File: src/rtl/sb_pkg.sv
// Shared types and helpers for the store buffer.
// Entry layout and pointer width function.
package sb_pkg;

  localparam int SB_ADDR_W = 32;
  localparam int SB_DATA_W = 32;

  typedef struct packed {
    logic [SB_ADDR_W-1:0] adr;
    logic [SB_DATA_W-1:0] data;
  } sb_entry_t;

  function automatic int sb_ptr_w(input int depth);
    return $clog2(depth) + 1;
  endfunction

endpackage

File: src/rtl/sb_fwd_match.sv
// Youngest-match search over buffered stores.
// Walks back from wr_idx so the newest match wins.
module sb_fwd_match
  import sb_pkg::*;
#(
  parameter int DEPTH = 4,
  localparam int IW = sb_ptr_w(DEPTH) - 1
) (
  input  logic [DEPTH-1:0] vld,
  input  logic [DEPTH-1:0] eq,
  input  logic [IW-1:0]    wr_idx,
  output logic             hit,
  output logic [IW-1:0]    idx
);

  logic [IW-1:0] cand [DEPTH];

  always_comb begin
    hit = 1'b0;
    idx = '0;
    // oldest first, so the newest overwrites
    for (int k = DEPTH; k >= 1; k--) begin
      cand[k-1] = wr_idx - IW'(k);
      if (vld[cand[k-1]] && eq[cand[k-1]]) begin
        hit = 1'b1;
        idx = cand[k-1];
      end
    end
  end

endmodule

File: src/rtl/store_buffer.sv
// Posted-write store buffer with in-order drain
// and youngest-entry load forwarding.
module store_buffer
  import sb_pkg::*;
#(
  parameter int DEPTH  = 4,
  parameter int ADDR_W = 32,
  parameter int DATA_W = 32
) (
  input  logic                   clk,
  input  logic                   reset_n,
  input  logic                   mem_write,
  input  logic [ADDR_W-1:0]      data_adr,
  input  logic [DATA_W-1:0]      write_data,
  input  logic [ADDR_W-1:0]      ld_adr,
  output logic                   stall,
  output logic                   fwd_hit,
  output logic [DATA_W-1:0]      fwd_data,
  output logic                   m_valid,
  output logic [ADDR_W-1:0]      m_adr,
  output logic [DATA_W-1:0]      m_data,
  input  logic                   m_ready,
  output logic                   empty,
  output logic [$clog2(DEPTH):0] count,
  output logic                   misaligned
);

  localparam int PW = sb_ptr_w(DEPTH);
  localparam int IW = PW - 1;

  logic [PW-1:0] wr_q, wr_d;
  logic [PW-1:0] rd_q, rd_d;
  logic          mis_q, mis_d;
  sb_entry_t     mem_q [DEPTH];

  logic          full;
  logic          aligned;
  logic          push;
  logic          pop;
  sb_entry_t     new_ent;
  sb_entry_t     head;

  logic [IW-1:0]     off [DEPTH];
  logic [DEPTH-1:0]  vld;
  logic [DEPTH-1:0]  eq;
  logic              hit;
  logic [IW-1:0]     hit_idx;
  logic              unused_ld;

  assign unused_ld = ^ld_adr[1:0];

  always_comb begin
    full    = (wr_q[IW] != rd_q[IW]) &&
              (wr_q[IW-1:0] == rd_q[IW-1:0]);
    empty   = (wr_q == rd_q);
    count   = wr_q - rd_q;
    aligned = (data_adr[1:0] == 2'b00);
    push    = mem_write & ~full & aligned;
    pop     = ~empty & m_ready;
    stall   = mem_write & full;
    wr_d    = wr_q + {{IW{1'b0}}, push};
    rd_d    = rd_q + {{IW{1'b0}}, pop};
    mis_d   = mis_q | (mem_write & ~aligned);
    new_ent.adr  = SB_ADDR_W'(data_adr);
    new_ent.data = SB_DATA_W'(write_data);
  end

  always_ff @(posedge clk or negedge reset_n) begin
    if (!reset_n) begin
      wr_q  <= '0;
      rd_q  <= '0;
      mis_q <= 1'b0;
    end else begin
      wr_q  <= wr_d;
      rd_q  <= rd_d;
      mis_q <= mis_d;
    end
  end

  // entry storage is deliberately left unreset
  always_ff @(posedge clk) begin
    if (push) mem_q[wr_q[IW-1:0]] <= new_ent;
  end

  always_comb begin
    head       = mem_q[rd_q[IW-1:0]];
    m_valid    = ~empty;
    m_adr      = ADDR_W'(head.adr);
    m_data     = DATA_W'(head.data);
    misaligned = mis_q;
  end

  always_comb begin
    for (int i = 0; i < DEPTH; i++) begin
      off[i] = IW'(i) - rd_q[IW-1:0];
      vld[i] = ({1'b0, off[i]} < count);
      eq[i]  = (ADDR_W'(mem_q[i].adr) >> 2) == (ld_adr >> 2);
    end
  end

  sb_fwd_match #(.DEPTH(DEPTH)) u_fwd (
    .vld    (vld),
    .eq     (eq),
    .wr_idx (wr_q[IW-1:0]),
    .hit    (hit),
    .idx    (hit_idx)
  );

  always_comb begin
    fwd_hit  = hit;
    fwd_data = hit ? DATA_W'(mem_q[hit_idx].data) : '0;
  end

endmodule
File: config.mk
export PLATFORM = ihp-sg13g2
export DESIGN_NAME = store_buffer
export DESIGN_NICKNAME = d
export VERILOG_FILES = /design/src/rtl/sb_pkg.sv /design/src/rtl/sb_fwd_match.sv /design/src/rtl/store_buffer.sv
export SDC_FILE = /design/constraint.sdc
export NUM_CORES = 1
export LEC_CHECK = 0
export ABC_CLOCK_PERIOD_IN_PS = 3000
export BUFFER_PORTS_ARGS = -buffer_cell sg13g2_buf_2
export CAP_MARGIN = 30
export CORE_ASPECT_RATIO = 2
export CORE_MARGIN = 20
export CORE_UTILIZATION = 44
export DETAILED_ROUTE_END_ITERATION = 6
export HOLD_SLACK_MARGIN = 0.1
export PLACE_DENSITY_LB_ADDON = 0.08
export SYNTH_ARGS = -nofsm -noshare
export SYNTH_HDL_FRONTEND = slang
export SYNTH_HIERARCHICAL = 1
export SYNTH_SLANG_ARGS = --single-unit
File: constraint.sdc
create_clock -name clk -period 3 [get_ports clk]
set_input_delay 0.15 -clock clk [delete_from_list [all_inputs] [get_ports clk]]
set_output_delay 0.15 -clock clk [all_outputs]
set_load 0.01 [all_outputs]
File: ihp-sg13g2_excerpts/config.mk
# From ihp-sg13g2/config.mk (excerpt)
# The design's config.mk overrides what is set with ?=.
export DONT_USE_CELLS += \
sg13g2_lgcp_1 \
sg13g2_sighold \
sg13g2_slgcp_1 \
sg13g2_dfrbp_2
export MIN_ROUTING_LAYER    ?= Metal2
export MAX_ROUTING_LAYER    ?= Metal5
File: ihp-sg13g2_excerpts/tech.lef
# From ihp-sg13g2/lef/sg13g2_tech.lef (excerpt)
LAYER Metal1
  TYPE ROUTING ;
  DIRECTION HORIZONTAL ;
  PITCH 0.42 ;
  WIDTH 0.16 ;
END Metal1
LAYER Metal2
  TYPE ROUTING ;
  DIRECTION VERTICAL ;
  PITCH 0.48 ;
  WIDTH 0.20 ;
END Metal2
LAYER Metal3
  TYPE ROUTING ;
  DIRECTION HORIZONTAL ;
  PITCH 0.42 ;
  WIDTH 0.20 ;
END Metal3
LAYER Metal4
  TYPE ROUTING ;
  DIRECTION VERTICAL ;
  PITCH 0.48 ;
  WIDTH 0.20 ;
END Metal4
LAYER Metal5
  TYPE ROUTING ;
  DIRECTION HORIZONTAL ;
  PITCH 0.42 ;
  WIDTH 0.20 ;
END Metal5
# From ihp-sg13g2/lef/sg13g2_stdcell.lef (excerpt)
SITE CoreSite
  CLASS CORE ;
  SIZE 0.48 BY 3.78 ;
END CoreSite
File: ihp-sg13g2_excerpts/setRC.tcl
# From ihp-sg13g2/setRC.tcl (excerpt)
# Resistance in kohm and capacitance in pF, per um of wire. Final timing uses extracted values instead.
set_layer_rc -layer Metal2 -resistance 2.53519E-03 -capacitance 1.69121E-04
set_layer_rc -layer Metal3 -resistance 1.54329E-03 -capacitance 1.82832E-04
set_layer_rc -layer Metal4 -resistance 6.31424E-04 -capacitance 1.66454E-04
set_layer_rc -layer Metal5 -resistance 6.84051E-04 -capacitance 8.57431E-05
set_wire_rc -signal -resistance 2.07259E-03 -capacitance 1.73072E-04
set_wire_rc -clock -resistance 2.48603E-03 -capacitance 1.44812E-04
File: ihp-sg13g2_excerpts/cells.lib
/* Parts of the Liberty data used for synthesis and timing (excerpt, values as in the source).
   Cells: for some kinds of gate, the type with the most total area after synthesis of run 1. Some
   cells of the worst setup path after layout of run 1 are included. Delay tables are given for some
   arcs of that path, cut to the rows and columns near its slews and loads. Of an arc's conditions,
   only those that set its delay on the path are kept. Further tables are examples, with their first
   few index points only. Other cells, attributes and tables are omitted. */
/* ihp-sg13g2/lib/sg13g2_stdcell_typ_1p20V_25C.lib */
library (sg13g2_stdcell_typ_1p20V_25C) {
  delay_model : table_lookup;
  capacitive_load_unit (1,pf);
  leakage_power_unit : "1pW";
  time_unit : "1ns";
  voltage_unit : "1V";
  nom_temperature : 25;
  nom_voltage : 1.2;
  operating_conditions (sg13g2_stdcell_typ_1p20V_25C) {
    process : 1;
    temperature : 25;
    voltage : 1.2;
  }
  lu_table_template (TIMING_DELAY_7x7ds1) {
    variable_1 : input_net_transition;
    variable_2 : total_output_net_capacitance;
  }
  power_lut_template (passive_POWER_7x1ds1) {
    variable_1 : input_transition_time;
  }
  cell (sg13g2_a221oi_1) {
    area : 14.5152;
    pin (Y) {
      direction : "output";
      function : "!((A1*A2)+(B1*B2)+C1)";
      max_capacitance : 0.3;
      timing () {
        related_pin : "C1";
        timing_sense : negative_unate;
        timing_type : combinational;
        when : "(!A1 * !A2 * B1 * !B2)";
        cell_rise (TIMING_DELAY_7x7ds1) {
          index_1 ("0.0186, 0.0966");
          index_2 ("0.001, 0.0234");
          values ( \
            "0.0608354, 0.227885", \
            "0.0892334, 0.26018" \
          );
        }
      }
    }
    pin (A1) {
      direction : "input";
      capacitance : 0.00296655;
    }
    pin (A2) {
      direction : "input";
      capacitance : 0.00300247;
    }
    pin (B1) {
      direction : "input";
      capacitance : 0.00292453;
    }
    pin (B2) {
      direction : "input";
      capacitance : 0.00302059;
    }
    pin (C1) {
      direction : "input";
      capacitance : 0.0028559;
    }
  }
  cell (sg13g2_and2_1) {
    area : 9.072;
    pin (X) {
      direction : "output";
      function : "(A*B)";
      max_capacitance : 0.3;
      timing () {
        related_pin : "B";
        timing_sense : positive_unate;
        timing_type : combinational;
        cell_fall (TIMING_DELAY_7x7ds1) {
          index_1 ("0.0186, 0.0966");
          index_2 ("0.001, 0.0234, 0.039");
          values ( \
            "0.0614448, 0.117965, 0.153018", \
            "0.0973659, 0.155017, 0.190214" \
          );
        }
      }
    }
    pin (A) {
      direction : "input";
      capacitance : 0.00254256;
    }
    pin (B) {
      direction : "input";
      capacitance : 0.00253612;
    }
  }
  cell (sg13g2_buf_8) {
    area : 23.5872;
    cell_leakage_power : 692.69;
    pin (X) {
      direction : "output";
      function : "A";
      max_capacitance : 2.4;
    }
    pin (A) {
      direction : "input";
      capacitance : 0.00856578;
    }
  }
  cell (sg13g2_dfrbpq_1) {
    area : 48.9888;
    cell_leakage_power : 510.516;
    pin (Q) {
      direction : "output";
      function : "IQ";
      max_capacitance : 0.3;
      timing () {
        related_pin : "CLK";
        timing_sense : non_unate;
        timing_type : rising_edge;
        cell_rise (TIMING_DELAY_7x7ds1) {
          index_1 ("0.0186, 0.0966");
          index_2 ("0.001, 0.0234, 0.039");
          values ( \
            "0.156312, 0.221556, 0.264872", \
            "0.193883, 0.259702, 0.303134" \
          );
        }
      }
    }
    pin (CLK) {
      direction : "input";
      capacitance : 0.00276968;
      internal_power () {
        rise_power (passive_POWER_7x1ds1) {
          index_1 ("0.0186, 0.0966, 0.174");
          values ( \
            "0.0110468, 0.0106605, 0.0106869" \
          );
        }
      }
    }
    pin (D) {
      direction : "input";
      capacitance : 0.00141962;
    }
    pin (RESET_B) {
      direction : "input";
      capacitance : 0.00508666;
    }
    ff (IQ,IQN) {
      clear : "RESET_B'";
      clocked_on : "CLK";
      next_state : "D";
    }
  }
  cell (sg13g2_mux2_1) {
    area : 18.144;
    cell_leakage_power : 246.339;
    pin (X) {
      direction : "output";
      function : "(!S*A0)+(S*A1)";
      max_capacitance : 0.3;
    }
    pin (A0) {
      direction : "input";
      capacitance : 0.00278055;
    }
    pin (A1) {
      direction : "input";
      capacitance : 0.00288461;
    }
    pin (S) {
      direction : "input";
      capacitance : 0.00505031;
    }
  }
  cell (sg13g2_mux4_1) {
    area : 38.1024;
    pin (X) {
      direction : "output";
      function : "(A0*(!S0*!S1))+(A1*(S0*!S1))+(A2*(!S0*S1))+(A3*(S0*S1))";
      max_capacitance : 0.3;
      timing () {
        related_pin : "S0";
        timing_sense : negative_unate;
        timing_type : combinational;
        when : "(A2 * !A3 * S1)";
        cell_fall (TIMING_DELAY_7x7ds1) {
          index_1 ("0.0966, 0.174, 0.3294, 0.6408");
          index_2 ("0.001, 0.0234");
          values ( \
            "0.234428, 0.315231", \
            "0.259685, 0.3404", \
            "0.296848, 0.377372", \
            "0.352369, 0.433161" \
          );
        }
      }
    }
    pin (A0) {
      direction : "input";
      capacitance : 0.0027824;
    }
    pin (A1) {
      direction : "input";
      capacitance : 0.00275974;
    }
    pin (A2) {
      direction : "input";
      capacitance : 0.00278105;
    }
    pin (A3) {
      direction : "input";
      capacitance : 0.00284281;
    }
    pin (S0) {
      direction : "input";
      capacitance : 0.00824878;
    }
    pin (S1) {
      direction : "input";
      capacitance : 0.00501805;
    }
  }
  cell (sg13g2_nor4_1) {
    area : 10.8864;
    pin (Y) {
      direction : "output";
      function : "!(A+B+C+D)";
      max_capacitance : 0.3;
      timing () {
        related_pin : "B";
        timing_sense : negative_unate;
        timing_type : combinational;
        cell_rise (TIMING_DELAY_7x7ds1) {
          index_1 ("0.174, 0.3294, 0.6408");
          index_2 ("0.001, 0.0234, 0.039");
          values ( \
            "0.152795, 0.425111, 0.609337", \
            "0.176436, 0.465207, 0.650311", \
            "0.20601, 0.536736, 0.730395" \
          );
        }
      }
    }
    pin (A) {
      direction : "input";
      capacitance : 0.00298675;
    }
    pin (B) {
      direction : "input";
      capacitance : 0.003003;
    }
    pin (C) {
      direction : "input";
      capacitance : 0.00297233;
    }
    pin (D) {
      direction : "input";
      capacitance : 0.00283259;
    }
  }
  cell (sg13g2_xor2_1) {
    area : 14.5152;
    cell_leakage_power : 184.817;
    pin (X) {
      direction : "output";
      function : "(A^B)";
      max_capacitance : 0.3;
      timing () {
        related_pin : "A";
        timing_sense : non_unate;
        timing_type : combinational;
        cell_fall (TIMING_DELAY_7x7ds1) {
          index_1 ("0.0186, 0.0966");
          index_2 ("0.0234, 0.039");
          values ( \
            "0.138955, 0.203047", \
            "0.176361, 0.240873" \
          );
        }
      }
    }
    pin (A) {
      direction : "input";
      capacitance : 0.00574527;
    }
    pin (B) {
      direction : "input";
      capacitance : 0.00513561;
    }
  }
}
; Use of the excerpt's cells after synthesis of run 1
[synth_cell_usage]
columns = lib_cell, n, total_area_um2
row1 = dfrbpq_1, 263, 12884.1
row2 = mux2_1, 249, 4517.9
row3 = mux4_1, 96, 3657.8
row4 = xor2_1, 84, 1219.3
row5 = buf_8, 25, 589.7
row6 = and2_1, 34, 308.4
row7 = nor4_1, 24, 261.3
row8 = a221oi_1, 1, 14.5
row9 = other types (18), 161, 1696.4
row10 = all cells, 937, 25149.3

; Worst setup path after layout of run 1, arc by arc
; With extracted wires. A load is pins plus wire; the timer also models wire resistance, so a delay can differ from the table's value at that load.
[layout_launch]
kind = register to output
launch_clock_arrival_ns = 0.2678
[layout_path_arcs]
columns = lib_cell, arc, edge_in_out, input_wire_delay_ns, in_slew_ns, load_cap_pF, arc_delay_ns, out_arrival_ns
row1 = dfrbpq_1, CLK->Q, rise->rise, 0.0000, 0.0251, 0.0171, 0.2062, 0.4740
row2 = xor2_1, A->X, rise->fall, 0.0002, 0.0772, 0.0340, 0.2100, 0.6842
row3 = nor4_1, B->Y, fall->rise, 0.0016, 0.2076, 0.0168, 0.3524, 1.0383
row4 = nand4_1, C->Y, rise->fall, 0.0004, 0.3332, 0.0060, 0.1970, 1.2356
row5 = nor4_2, D->Y, fall->rise, 0.0000, 0.1460, 0.0147, 0.1829, 1.4185
row6 = a22oi_1, A1->Y, rise->fall, 0.0003, 0.1874, 0.0051, 0.1218, 1.5406
row7 = a221oi_1, C1->Y, fall->rise, 0.0000, 0.0826, 0.0058, 0.1208, 1.6614
row8 = buf_4, A->X, rise->rise, 0.0001, 0.1409, 0.0763, 0.1919, 1.8534
row9 = buf_1, A->X, rise->rise, 0.0010, 0.0931, 0.0517, 0.2262, 2.0806
row10 = mux4_1, S0->X, rise->fall, 0.0001, 0.2149, 0.0092, 0.2991, 2.3799
row11 = and2_1, B->X, fall->fall, 0.0001, 0.0583, 0.0034, 0.0858, 2.4658
row12 = buf_2, A->X, fall->fall, 0.0000, 0.0228, 0.0137, 0.0800, 2.5459
[layout_capture]
arrival_time_ns = 2.5461
required_ns = 2.8500
path_slack_ns = 0.3039

==> qor.tcl, run 1 <==
set qor(outcome) {completed}
set qor(io_pins) 204
set qor(ant_nets) 0
set qor(num_vias) 9100
set qor(numCtsBuffers) 42
set qor(power-per-cell-area_mw_per_mm2) 506
set qor(yosys_warnings) 4
set qor(timing.max_cap.violations) 0
set qor(grt_antenna_before_repair) 0
set qor(netlist_area_mm2) 0.0251
set qor(ir_worst_vdd_uv) 6360
set qor(fraction_of_the_mapped_netlist_area_in_compound_gates) 0.00541
set qor(initial_utilization) 0.449
set qor(floorplan.die.height_um) 378
set qor(metal3_wirelength_um) 23100
set qor(placed_cells) 1427
set qor(cp_data_required_time_ps) 2850
set qor(vias_per_cell) 5.90
set qor(max_stage_delay_ps) 350
set qor(hold_viol) 0
set qor(routed_wl_um) 56500
set qor(postCtsSetupRepairBufs) 0
set qor(timing.max_slew.rel_slack) 0.810
set qor(crit_slowest_cell) {sg13g2_nor4_1}
set qor(synth_comb_area_leader) {multiplexers}
set qor(finalNetCount) 1636
set qor(detail_route.wl_per_cell_um) 36.6
set qor(critical_path_arrival_ps) 2550
set qor(yosysUniqueCellTypes) 26
set qor(post_synth_mux_area_share) 0.325
set qor(number_of_global_route_vias_before_repair) 9916
set qor(slew_violations) 0
set qor(finalCriticalPeriod_ps) 2700
set qor(postLayoutCellArea_mm2) 0.0320
set qor(drv_fanout) 0
set qor(area_delta_synth_final_pct) 27.3
set qor(grt_pass1_wl_um) 81800
set qor(max_clock_freq_ghz) 0.371
set qor(cts_htree_levels) 3
set qor(drive_gt1_frac) 0.178
set qor(port_buffers) 201
set qor(dr.first_iter.drc_count) 449
set qor(drt_pre_antenna_iters) 4
set qor(start_kind) {flip-flop}
set qor(crit_type) {flip-flop to output pin}
set qor(synth.top_cells.by_area) {sg13g2_dfrbpq_1 (51%), sg13g2_mux2_1 (18%), sg13g2_mux4_1 (15%)}
set qor(global_route.usage.total) 0.0947
set qor(post-route-util) 0.571
set qor(timing.final.setup_violations) 0
set qor(routabilityCongestion) 0.548
set qor(well_tap_count) 0
set qor(worstMarginPinSlew_ps) 477
set qor(critical_path.max_fanout) 8
set qor(hold_class) {input pin to flip-flop}
set qor(worstSkewPairLatency_ps) 270
set qor(unrepaired_setup_endpoints_after_global_routing) {no}
set qor(power_leakage_nw) 1740
set qor(metal2_length_um) 31500
set qor(detailedPlacementHpwl_um) 44400
set qor(die-width_um) 209
set qor(clock_pin_slew_on_the_worst_setup_and_hold_paths_ps) 30
set qor(critical_path.endpoint_type) {output pin}
set qor(globalRoute.totalOverflow) 0
set qor(critical_path.cell_chain) {xor2_1 > nor4_1 > nand4_1 > nor4_2 > a22oi_1 > a221oi_1 > buf_4 > buf_1 > mux4_1 > and2_1 > buf_2}
set qor(synthCells) 937
set qor(final.setup.tns_ps) 0
set qor(synthSimpleGateAreaFrac) 0.0457
set qor(grt_max_degree) 9
set qor(insertedDiodeCount) 0
set qor(clock-skew-final_ps) 7.22
set qor(layout_common_cells) {sg13g2_dfrbpq_1 (263), sg13g2_tiehi (256), sg13g2_mux2_1 (249)}
set qor(synth_top_area_share) 0.512
set qor(metal4WireLength_um) 1840
set qor(avgSynthCellArea_um2) 26.8
set qor(layout.cells.most_common) {sg13g2_dfrbpq_1}
set qor(core-area_mm2) 0.0560
set qor(synth.largest_area_cell) {sg13g2_dfrbpq_1}
set qor(post_layout_nonfiller_instances) 1542
set qor(cts_buffer_depth) 3
set qor(dieArea_mm2) 0.0790
set qor(detail_route.drc_violations) 0
set qor(dpl-instance-area_mm2) 0.0287
set qor(cell_row_count) 88
set qor(cts_num_sinks) 263
set qor(ys_seq_area_frac) 0.512
set qor(xor_xnor_share_of_the_synthesized_area) 0.0756
set qor(ctsRootBufferMaster) {sg13g2_buf_16}
set qor(final.period_utilization) 0.899
set qor(cts_tree) {done}
set qor(synth_seq_cells) 263
==> cells by family after synthesis <==
group | Yosys count
AOI/OAI and AO/OA | 14
xor gates and xnor gates | 131
buffers and inverters | 64
DFF | 263
muxes | 345
other | 1
and+or+nand+nor | 119
==> Yosys cell counts <==
cell,n
sg13g2_mux4_1,96
sg13g2_mux2_1,249
sg13g2_a22oi_1,2
sg13g2_nor2_2,1
sg13g2_inv_1,4
sg13g2_nand3_1,10
sg13g2_dfrbpq_1,263
sg13g2_and2_1,34
sg13g2_nor3_1,2
sg13g2_tiehi,1
sg13g2_buf_4,4
sg13g2_o21ai_1,7
sg13g2_buf_8,25
sg13g2_nand3b_1,3
sg13g2_nor4_1,24
sg13g2_nand2_1,6
sg13g2_buf_1,31
sg13g2_nand2b_1,4
sg13g2_a221oi_1,1
sg13g2_xnor2_1,47
sg13g2_nand4_1,14
sg13g2_xor2_1,84
sg13g2_a21oi_1,4
sg13g2_nor2_1,7
sg13g2_nor4_2,1
sg13g2_nor2b_1,13
==> path summary, 6_finish.rpt <==
kind / from / to / slack [ps] / cells after the start
worst max-delay path: mem_q[3][58] / fwd_data[15] / 300 / 11
worst min-delay path: mem_write / wr_q[0] / 150 / 3
worst max register to register: wr_q[0] / mem_q[1][47] / 820 / 8
worst min register to register: mem_q[2][32] / mem_q[2][32] / 270 / 1
max in group asynchronous: reset_n / rd_q[2] / 2790 / 1
min in group asynchronous: reset_n / misaligned / 180 / 1
==> registers in the layout, indices dropped and copies added (netlist names) <==
register,flops
mem_q,256
misaligned,1
rd_q,3
wr_q,3
==> power breakdown <==
part	switching, mW	internal [mW]
logic	1.96	2.89
registers	0.890	6.94
clock network	1.13	2.37
==> stage by stage <==
step	hold slack [ps]	setup WS [ps]	total power, mW
2_1_floorplan	247	808	10.9
3_3_place_gp	265	363	12.7
3_5_place_dp	268	324	12.7
4_1_cts	115	31.5	16.3
5_1_grt	132	51.2	16.9
6_report	151	304	16.2
==> final cells by class <==
| class | count | area [um2] |
|---|---|---|
| Multi-Input combinational cell | 609 | 11400 |
| Clock inverter | 1 | 5.44 |
| Clock buffer | 49 | 2220 |
| Inverter | 4 | 21.8 |
| Sequential cell | 263 | 12900 |
| Fill cell | 2835 | 24000 |
| Tie cell | 256 | 1860 |
| Timing Repair Buffer | 360 | 3610 |
==> repair_timing <==
item,CTS,global route
hold buffers,65,0
endpoints found under the setup margin,0,30
resized for setup,0,7
endpoints found under the hold margin,250,0
==> worst max-delay path, delay by kind of cell, from the launching register on <==
family                    cells  cell delay, ps
and+or+nand+nor               4             820
DFF                           1             210
AOI/OAI and AO/OA             2             240
xor gates and xnor gates      1             210
buffers and inverters         3             500
muxes                         1             300
==> routing by layer <==
layer / GRT usage / share of wire / vias to the layer above
Metal1: - / - / 4744
Metal2: 0.257 / 0.56 / 4230
Metal3: 0.134 / 0.41 / 126
Metal4: 0.00258 / 0.032 / 0
Metal5: 0 / 0 / -
Note: power is estimated with default switching activity, not from simulation.
==> run 2: changes to the inputs <==
- PLACE_DENSITY_LB_ADDON: 0.08 -> default
==> qor.tcl, run 2 (synthesis gave the netlist of run 1 again) <==
set qor(outcome) {completed} ;# unchanged
set qor(largest_reg_flops) 256 ;# unchanged
set qor(grt_max_degree) 9 ;# unchanged
set qor(drt_pre_antenna_iters) 4 ;# unchanged
set qor(core-area_mm2) 0.0560 ;# unchanged
set qor(final.setup.tns_ps) 0 ;# unchanged
set qor(final.period_utilization) 0.930 ;# was 0.899
set qor(cts_buffer_depth) 3 ;# unchanged
set qor(layout.cells.most_common) {sg13g2_dfrbpq_1} ;# unchanged
set qor(vias_per_cell) 5.97 ;# was 5.90
set qor(power_leakage_nw) 1740 ;# about the same
set qor(power.internal_mw) 12.2 ;# about the same
set qor(grt_use_metal4) 0.00302 ;# was 0.00258
set qor(layout_common_cells) {sg13g2_dfrbpq_1 (262), sg13g2_tiehi (256), sg13g2_mux2_1 (249)} ;# was sg13g2_dfrbpq_1 (263), sg13g2_tiehi (256), sg13g2_mux2_1 (249)
set qor(grt_busiest_layer) {Metal2} ;# unchanged
set qor(clock_pin_slew_on_the_worst_setup_and_hold_paths_ps) 30 ;# about the same
set qor(routed_wl_um) 56400 ;# was 56500 um
set qor(metal4WireLength_um) 1800 ;# was 1840 um
set qor(initial_utilization) 0.449 ;# unchanged
set qor(port_buffers) 201 ;# unchanged
set qor(timing.final.setup_violations) 0 ;# unchanged
set qor(dieArea_mm2) 0.0790 ;# unchanged
set qor(grt_antenna_before_repair) 0 ;# unchanged
set qor(globalRoute.totalOverflow) 0 ;# unchanged
set qor(cts_tree) {done} ;# unchanged
set qor(timing.max_slew.rel_slack) 0.742 ;# was 0.810
set qor(critical_path.max_fanout) 8 ;# unchanged
set qor(finalCriticalPeriod_ps) 2790 ;# was 2700 ps
set qor(power.switching_fraction) 0.246 ;# about the same
set qor(numCtsBuffers) 42 ;# unchanged
set qor(cell_row_count) 88 ;# unchanged
set qor(ir_worst_vdd_uv) 6550 ;# was 6360 uV
set qor(worst_hold_startpoint) {mem_write} ;# unchanged
set qor(worst_setup_path_startpoint) {mem_q[1][34]} ;# was mem_q[3][58]
set qor(cts_htree_levels) 3 ;# unchanged
set qor(number_of_global_route_vias_before_repair) 10100 ;# was 9916
set qor(worstReg2RegStart) {wr_q[0]} ;# unchanged
set qor(io_pins) 204 ;# unchanged
set qor(area_delta_synth_final_pct) 27.3 ;# about the same
set qor(well_tap_count) 0 ;# unchanged
set qor(unrepaired_setup_endpoints_after_global_routing) {no} ;# unchanged
set qor(insertedDiodeCount) 0 ;# unchanged
set qor(postLayoutCellArea_mm2) 0.0320 ;# about the same
set qor(worstSkewPairLatency_ps) 270 ;# about the same
set qor(power.share.clock) 0.217 ;# was 0.216
set qor(hold_viol) 0 ;# unchanged
set qor(drv_fanout) 0 ;# unchanged
set qor(ant_nets) 0 ;# unchanged
set qor(die-width_um) 209 ;# unchanged
set qor(clock-skew-final_ps) 9.10 ;# was 7.22 ps
set qor(timing.max_cap.violations) 0 ;# unchanged
set qor(start_kind) {flip-flop} ;# unchanged
set qor(power-per-cell-area_mw_per_mm2) 505 ;# was 506 mW/mm2
set qor(dr.first_iter.drc_count) 393 ;# was 449
set qor(detailedPlacementHpwl_um) 43900 ;# was 44400 um
set qor(worstMarginPinSlew_ps) 648 ;# was 477 ps
set qor(finalNetCount) 1634 ;# was 1636
set qor(grt_pass1_wl_um) 82300 ;# was 81800 um
set qor(critical_path_arrival_ps) 2640 ;# was 2550 ps
set qor(detail_route.wl_per_cell_um) 36.6 ;# about the same
set qor(num_vias) 9199 ;# was 9100
set qor(cts_num_sinks) 263 ;# unchanged
set qor(critical_path.endpoint_type) {output pin} ;# unchanged
set qor(crit_type) {flip-flop to output pin} ;# unchanged
set qor(max_clock_freq_ghz) 0.359 ;# was 0.371 GHz
set qor(share_seq_of_total_power) 0.483 ;# was 0.484
set qor(hold_class) {input pin to flip-flop} ;# unchanged
set qor(switchingPower_mw) 3.97 ;# was 3.98 mW
set qor(global_route.usage.total) 0.0949 ;# was 0.0947
set qor(grt.metal3_usage) 0.134 ;# unchanged
set qor(routabilityCongestion) 0.545 ;# was 0.548
set qor(dpl-instance-area_mm2) 0.0287 ;# about the same
set qor(metal2_length_um) 31600 ;# was 31500 um
set qor(slew_violations) 0 ;# unchanged
set qor(comb_power_share) 0.300 ;# about the same
set qor(metal3_wirelength_um) 22900 ;# was 23100 um
set qor(cp_data_required_time_ps) 2850 ;# about the same
set qor(use_metal2) 0.257 ;# about the same
set qor(floorplan.die.height_um) 378 ;# unchanged
set qor(drive_gt1_frac) 0.177 ;# was 0.178
set qor(ctsRootBufferMaster) {sg13g2_buf_16} ;# unchanged
set qor(detail_route.drc_violations) 0 ;# unchanged
[run 2: through the flow]
| step | setup WS (ps) | power [mW] | cells | hold slack (ps) | util |
|---|---|---|---|---|---|
| final | 211 | 16.2 | 1540 | 143 | 0.571 |
| after global routing | 10.9 | 16.9 | 1540 | 119 | 0.571 |
| after CTS | 60.4 | 16.3 | 1540 | 106 | 0.570 |
| after detailed placement | 369 | 12.7 | 1425 | 268 | 0.512 |
| after global placement | 380 | 12.6 | 1425 | 265 | 0.512 |
| after floorplan | 808 | 10.9 | 1192 | 247 | - |
[run 2: repair_timing]
item | CTS | global route
setup endpoints to repair | 0 | 23
setup buffers | 0 | 0
hold endpoints to repair | 252 | 0
hold buffers | 65 | 0
resized for setup | 0 | 6
[run 2: worst paths after layout]
path | endpoint | slack [ps] | cells after the start
setup / recovery | fwd_data[29] | 210 | 12
hold / removal | wr_q[0] | 140 | 3
setup reg to reg | mem_q[1][20] | 730 | 7
hold reg to reg | mem_q[1][33] | 280 | 1
max in group asynchronous | rd_q[0] | 2810 | 1
min in group asynchronous | misaligned | 170 | 1
[run 2: layout make-up]
class	count	area, um2
repair buffers	358	3610
multi-input cells	609	11400
clock inverters	1	5.44
flip-flops and latches	263	12900
clock buffers	49	2220
tie cells	256	1860
inverters	4	21.8
fillers	2827	24000
[run 2: routing by layer]
layer | share of wire | up-vias
Metal1 | - | 4744
Metal2 | 0.56 | 4300
Metal3 | 0.41 | 148
Metal4 | 0.032 | 7
Metal5 | 0.00039 | -
[run 2: power by group through the flow]
stage               clock network, mW  logic, mW  registers, mW
floorplan                           0       3.38           7.53
global placement                    0       4.80           7.82
detailed placement                  0       4.82           7.87
CTS                              3.53       4.92           7.83
global route                     3.66       5.23           7.98
finish                           3.51       4.85           7.82
[run 2: critical path, stage by stage (launching register included)]
cell and delay [ps]:
sg13g2_dfrbpq_1 210, sg13g2_xor2_1 120, sg13g2_nor4_1 360, sg13g2_nand4_1 230, sg13g2_nor4_2 160, sg13g2_and2_1 140, sg13g2_nor2_1 50, sg13g2_a221oi_1 200
sg13g2_buf_8 160, sg13g2_buf_2 230, sg13g2_mux4_1 310, sg13g2_and2_1 90, sg13g2_buf_2 90
==> run 3: changes to the inputs <==
- GPL_TIMING_DRIVEN: default -> 0
==> qor.tcl, run 3 (synthesis gave the netlist of run 1 again) <==
set qor(outcome) {completed} ;# unchanged
set qor(worst_setup_path_startpoint) {mem_q[1][39]} ;# was mem_q[1][34]
set qor(power.internal_mw) 12.3 ;# was 12.2 mW
set qor(power.switching_fraction) 0.249 ;# was 0.246
set qor(slew_violations) 0 ;# unchanged
set qor(worst_r2r_path_depth) 10 ;# was 7
set qor(metal4WireLength_um) 2570 ;# was 1800 um
set qor(routabilityCongestion) 0.547 ;# was 0.545
set qor(ir_worst_vdd_uv) 6660 ;# was 6550 uV
set qor(crit_cells) 13 ;# was 12
set qor(max_stage_delay_ps) 280 ;# was 360 ps
set qor(worstReg2RegStart) {wr_q[0]} ;# unchanged
set qor(dr.first_iter.drc_count) 575 ;# was 393
set qor(routed_wl_um) 60700 ;# was 56400 um
set qor(clock-skew-final_ps) 4.96 ;# was 9.10 ps
set qor(grt_pass1_wl_um) 86700 ;# was 82300 um
set qor(cts_htree_levels) 3 ;# unchanged
set qor(max_clock_freq_ghz) 0.358 ;# was 0.359 GHz
set qor(crit_type) {flip-flop to output pin} ;# unchanged
set qor(floorplan.die.height_um) 378 ;# unchanged
set qor(worstMarginPinSlew_ps) 555 ;# was 648 ps
set qor(dieArea_mm2) 0.0790 ;# unchanged
set qor(cts_num_sinks) 263 ;# unchanged
set qor(power-per-cell-area_mw_per_mm2) 501 ;# was 505 mW/mm2
set qor(critical_path_arrival_ps) 2640 ;# about the same
set qor(crit_slowest_cell) {sg13g2_nor4_2} ;# was sg13g2_nor4_1
set qor(hold_viol) 0 ;# unchanged
set qor(global_route.usage.total) 0.102 ;# was 0.0949
set qor(ctsRootBufferMaster) {sg13g2_buf_16} ;# unchanged
set qor(comb_power_share) 0.311 ;# was 0.300
set qor(initial_utilization) 0.449 ;# unchanged
set qor(finalNetCount) 1661 ;# was 1634
set qor(core-area_mm2) 0.0560 ;# unchanged
set qor(die-width_um) 209 ;# unchanged
set qor(clock_pin_slew_on_the_worst_setup_and_hold_paths_ps) 30 ;# about the same
set qor(critical_path.endpoint_type) {output pin} ;# unchanged
set qor(metal3_wirelength_um) 23700 ;# was 22900 um
set qor(vias_per_cell) 6.01 ;# was 5.97
set qor(preCtsSetupSlack_ps) -248 ;# was 369 ps
set qor(detailedPlacementHpwl_um) 48300 ;# was 43900 um
set qor(switchingPower_mw) 4.09 ;# was 3.97 mW
set qor(detail_route.drc_violations) 0 ;# unchanged
set qor(num_vias) 9410 ;# was 9199
set qor(numCtsBuffers) 42 ;# unchanged
set qor(number_of_global_route_vias_before_repair) 10200 ;# was 10100
set qor(final.period_utilization) 0.931 ;# was 0.930
set qor(hold_class) {input pin to async pin} ;# was input pin to flip-flop
set qor(start_kind) {flip-flop} ;# unchanged
set qor(cell_row_count) 88 ;# unchanged
set qor(critical_path.max_fanout) 8 ;# unchanged
set qor(final.setup.worst_slack_ps) 208 ;# was 211 ps
set qor(io_pins) 204 ;# unchanged
set qor(drt_pre_antenna_iters) 4 ;# unchanged
set qor(post-route-util) 0.584 ;# was 0.571
set qor(layout.cells.most_common) {sg13g2_dfrbpq_1} ;# unchanged
set qor(crit_buf_inv) 4 ;# was 3
set qor(power.share.clock) 0.213 ;# was 0.217
set qor(finalCriticalPeriod_ps) 2790 ;# about the same
set qor(critical_path.cell_chain) {xor2_1 > nor4_2 > nand4_1 > nor4_1 > and2_1 > a22oi_1 > a221oi_1 > buf_4 > buf_2 > buf_8 > mux4_1 > and2_1 > buf_2} ;# was xor2_1 > nor4_1 > nand4_1 > nor4_2 > and2_1 > nor2_1 > a221oi_1 > buf_8 > buf_2 > mux4_1 > and2_1 > buf_2
set qor(share_seq_of_total_power) 0.476 ;# was 0.483
set qor(drv_fanout) 0 ;# unchanged
set qor(timing.final.setup_violations) 0 ;# unchanged
set qor(globalRoute.totalOverflow) 0 ;# unchanged
set qor(port_buffers) 200 ;# was 201
set qor(timing.max_slew.rel_slack) 0.779 ;# was 0.742
set qor(cp_data_required_time_ps) 2850 ;# about the same
set qor(grt_antenna_before_repair) 0 ;# unchanged
set qor(worstSkewPairLatency_ps) 270 ;# about the same
set qor(insertedDiodeCount) 0 ;# unchanged
set qor(cts_buffer_depth) 3 ;# unchanged
set qor(metal2_length_um) 34400 ;# was 31600 um
set qor(power_leakage_nw) 1710 ;# was 1740 nW
set qor(cts_tree) {done} ;# unchanged
set qor(drive_gt1_frac) 0.193 ;# was 0.177
set qor(ant_nets) 0 ;# unchanged
set qor(area_delta_synth_final_pct) 30.1 ;# was 27.3%
set qor(largest_reg_flops) 256 ;# unchanged
set qor(unrepaired_setup_endpoints_after_global_routing) {no} ;# unchanged
set qor(detail_route.wl_per_cell_um) 38.7 ;# was 36.6 um
set qor(grt_max_degree) 9 ;# unchanged
set qor(well_tap_count) 0 ;# unchanged
set qor(layout_common_cells) {sg13g2_dfrbpq_1 (263), sg13g2_tiehi (256), sg13g2_mux2_1 (249)} ;# was sg13g2_dfrbpq_1 (262), sg13g2_tiehi (256), sg13g2_mux2_1 (249)
set qor(timing.max_cap.violations) 0 ;# unchanged
set qor(cp_top_family) {simple AND/OR/NAND/NOR gates} ;# unchanged
## run 3: cell types whose count changed in the layout (fill, tap and decap cells not counted), sizes merged
cell,delta
buf,+27
## run 3: path summary, 6_finish.rpt
kind	endpoint	slack [ps]
max	fwd_data[3]	210
min	misaligned	200
max reg2reg	mem_q[0][48]	670
min reg2reg	mem_q[1][33]	270
max in group asynchronous	rd_q[0]	2780
min in group clk	wr_q[0]	220
## run 3: through the flow
stage	hold WS [ps]	power [mW]	std cells	area (um2)	TNS [ps]
after floorplan	247	10.9	1192	27000	0
after global placement	265	12.7	1392	28800	-1670
after detailed placement	267	12.9	1448	29200	-5190
after CTS	146	16.5	1563	32600	0
after global routing	142	17.1	1567	32700	0
final	199	16.4	1567	32700	0
## run 3: what timing repair did
action | 4_1_cts | 5_1_grt
hold buffers | 65 | 0
setup endpoints to repair | 30 | 28
pin swaps | 0 | 4
gates resized for setup | 20 | 14
setup buffers | 0 | 4
endpoints found under the hold margin | 252 | 0
## run 3: final cells by class
class | instances | area (um2)
Timing Repair Buffer | 325 | 3390
Sequential cell | 263 | 12900
Fill cell | 2798 | 23300
Multi-Input combinational cell | 609 | 11400
Tie cell | 256 | 1860
Inverter | 4 | 21.8
Clock buffer | 49 | 2220
Buffer | 60 | 891
Clock inverter | 1 | 5.44
## run 3: power groups by stage
| stage | Sequential [mW] | Clock (mW) | Combinational, mW |
|---|---|---|---|
| after global placement | 7.79 | 0 | 4.89 |
| after detailed placement | 7.84 | 0 | 5.01 |
| after CTS | 7.81 | 3.53 | 5.13 |
| final | 7.81 | 3.50 | 5.10 |
| after floorplan | 7.53 | 0 | 3.38 |
| after global routing | 7.95 | 3.66 | 5.47 |
## run 3: per-layer routing
metal,GRT usage,part of all wire,vias up
Metal3,0.137,0.39,160
Metal5,0,0,-
Metal4,0.00263,0.042,0
Metal1,-,-,4799
Metal2,0.286,0.57,4451
## run 3: worst reg2reg max path, stage by stage (launching register included)
cell and delay, ps:
sg13g2_dfrbpq_1 200, sg13g2_buf_4 110, sg13g2_buf_1 170, sg13g2_xor2_1 170, sg13g2_nor4_2 370, sg13g2_nor2_1 160
sg13g2_buf_4 130, sg13g2_buf_1 270, sg13g2_buf_8 170, sg13g2_buf_1 260, sg13g2_mux2_1 200
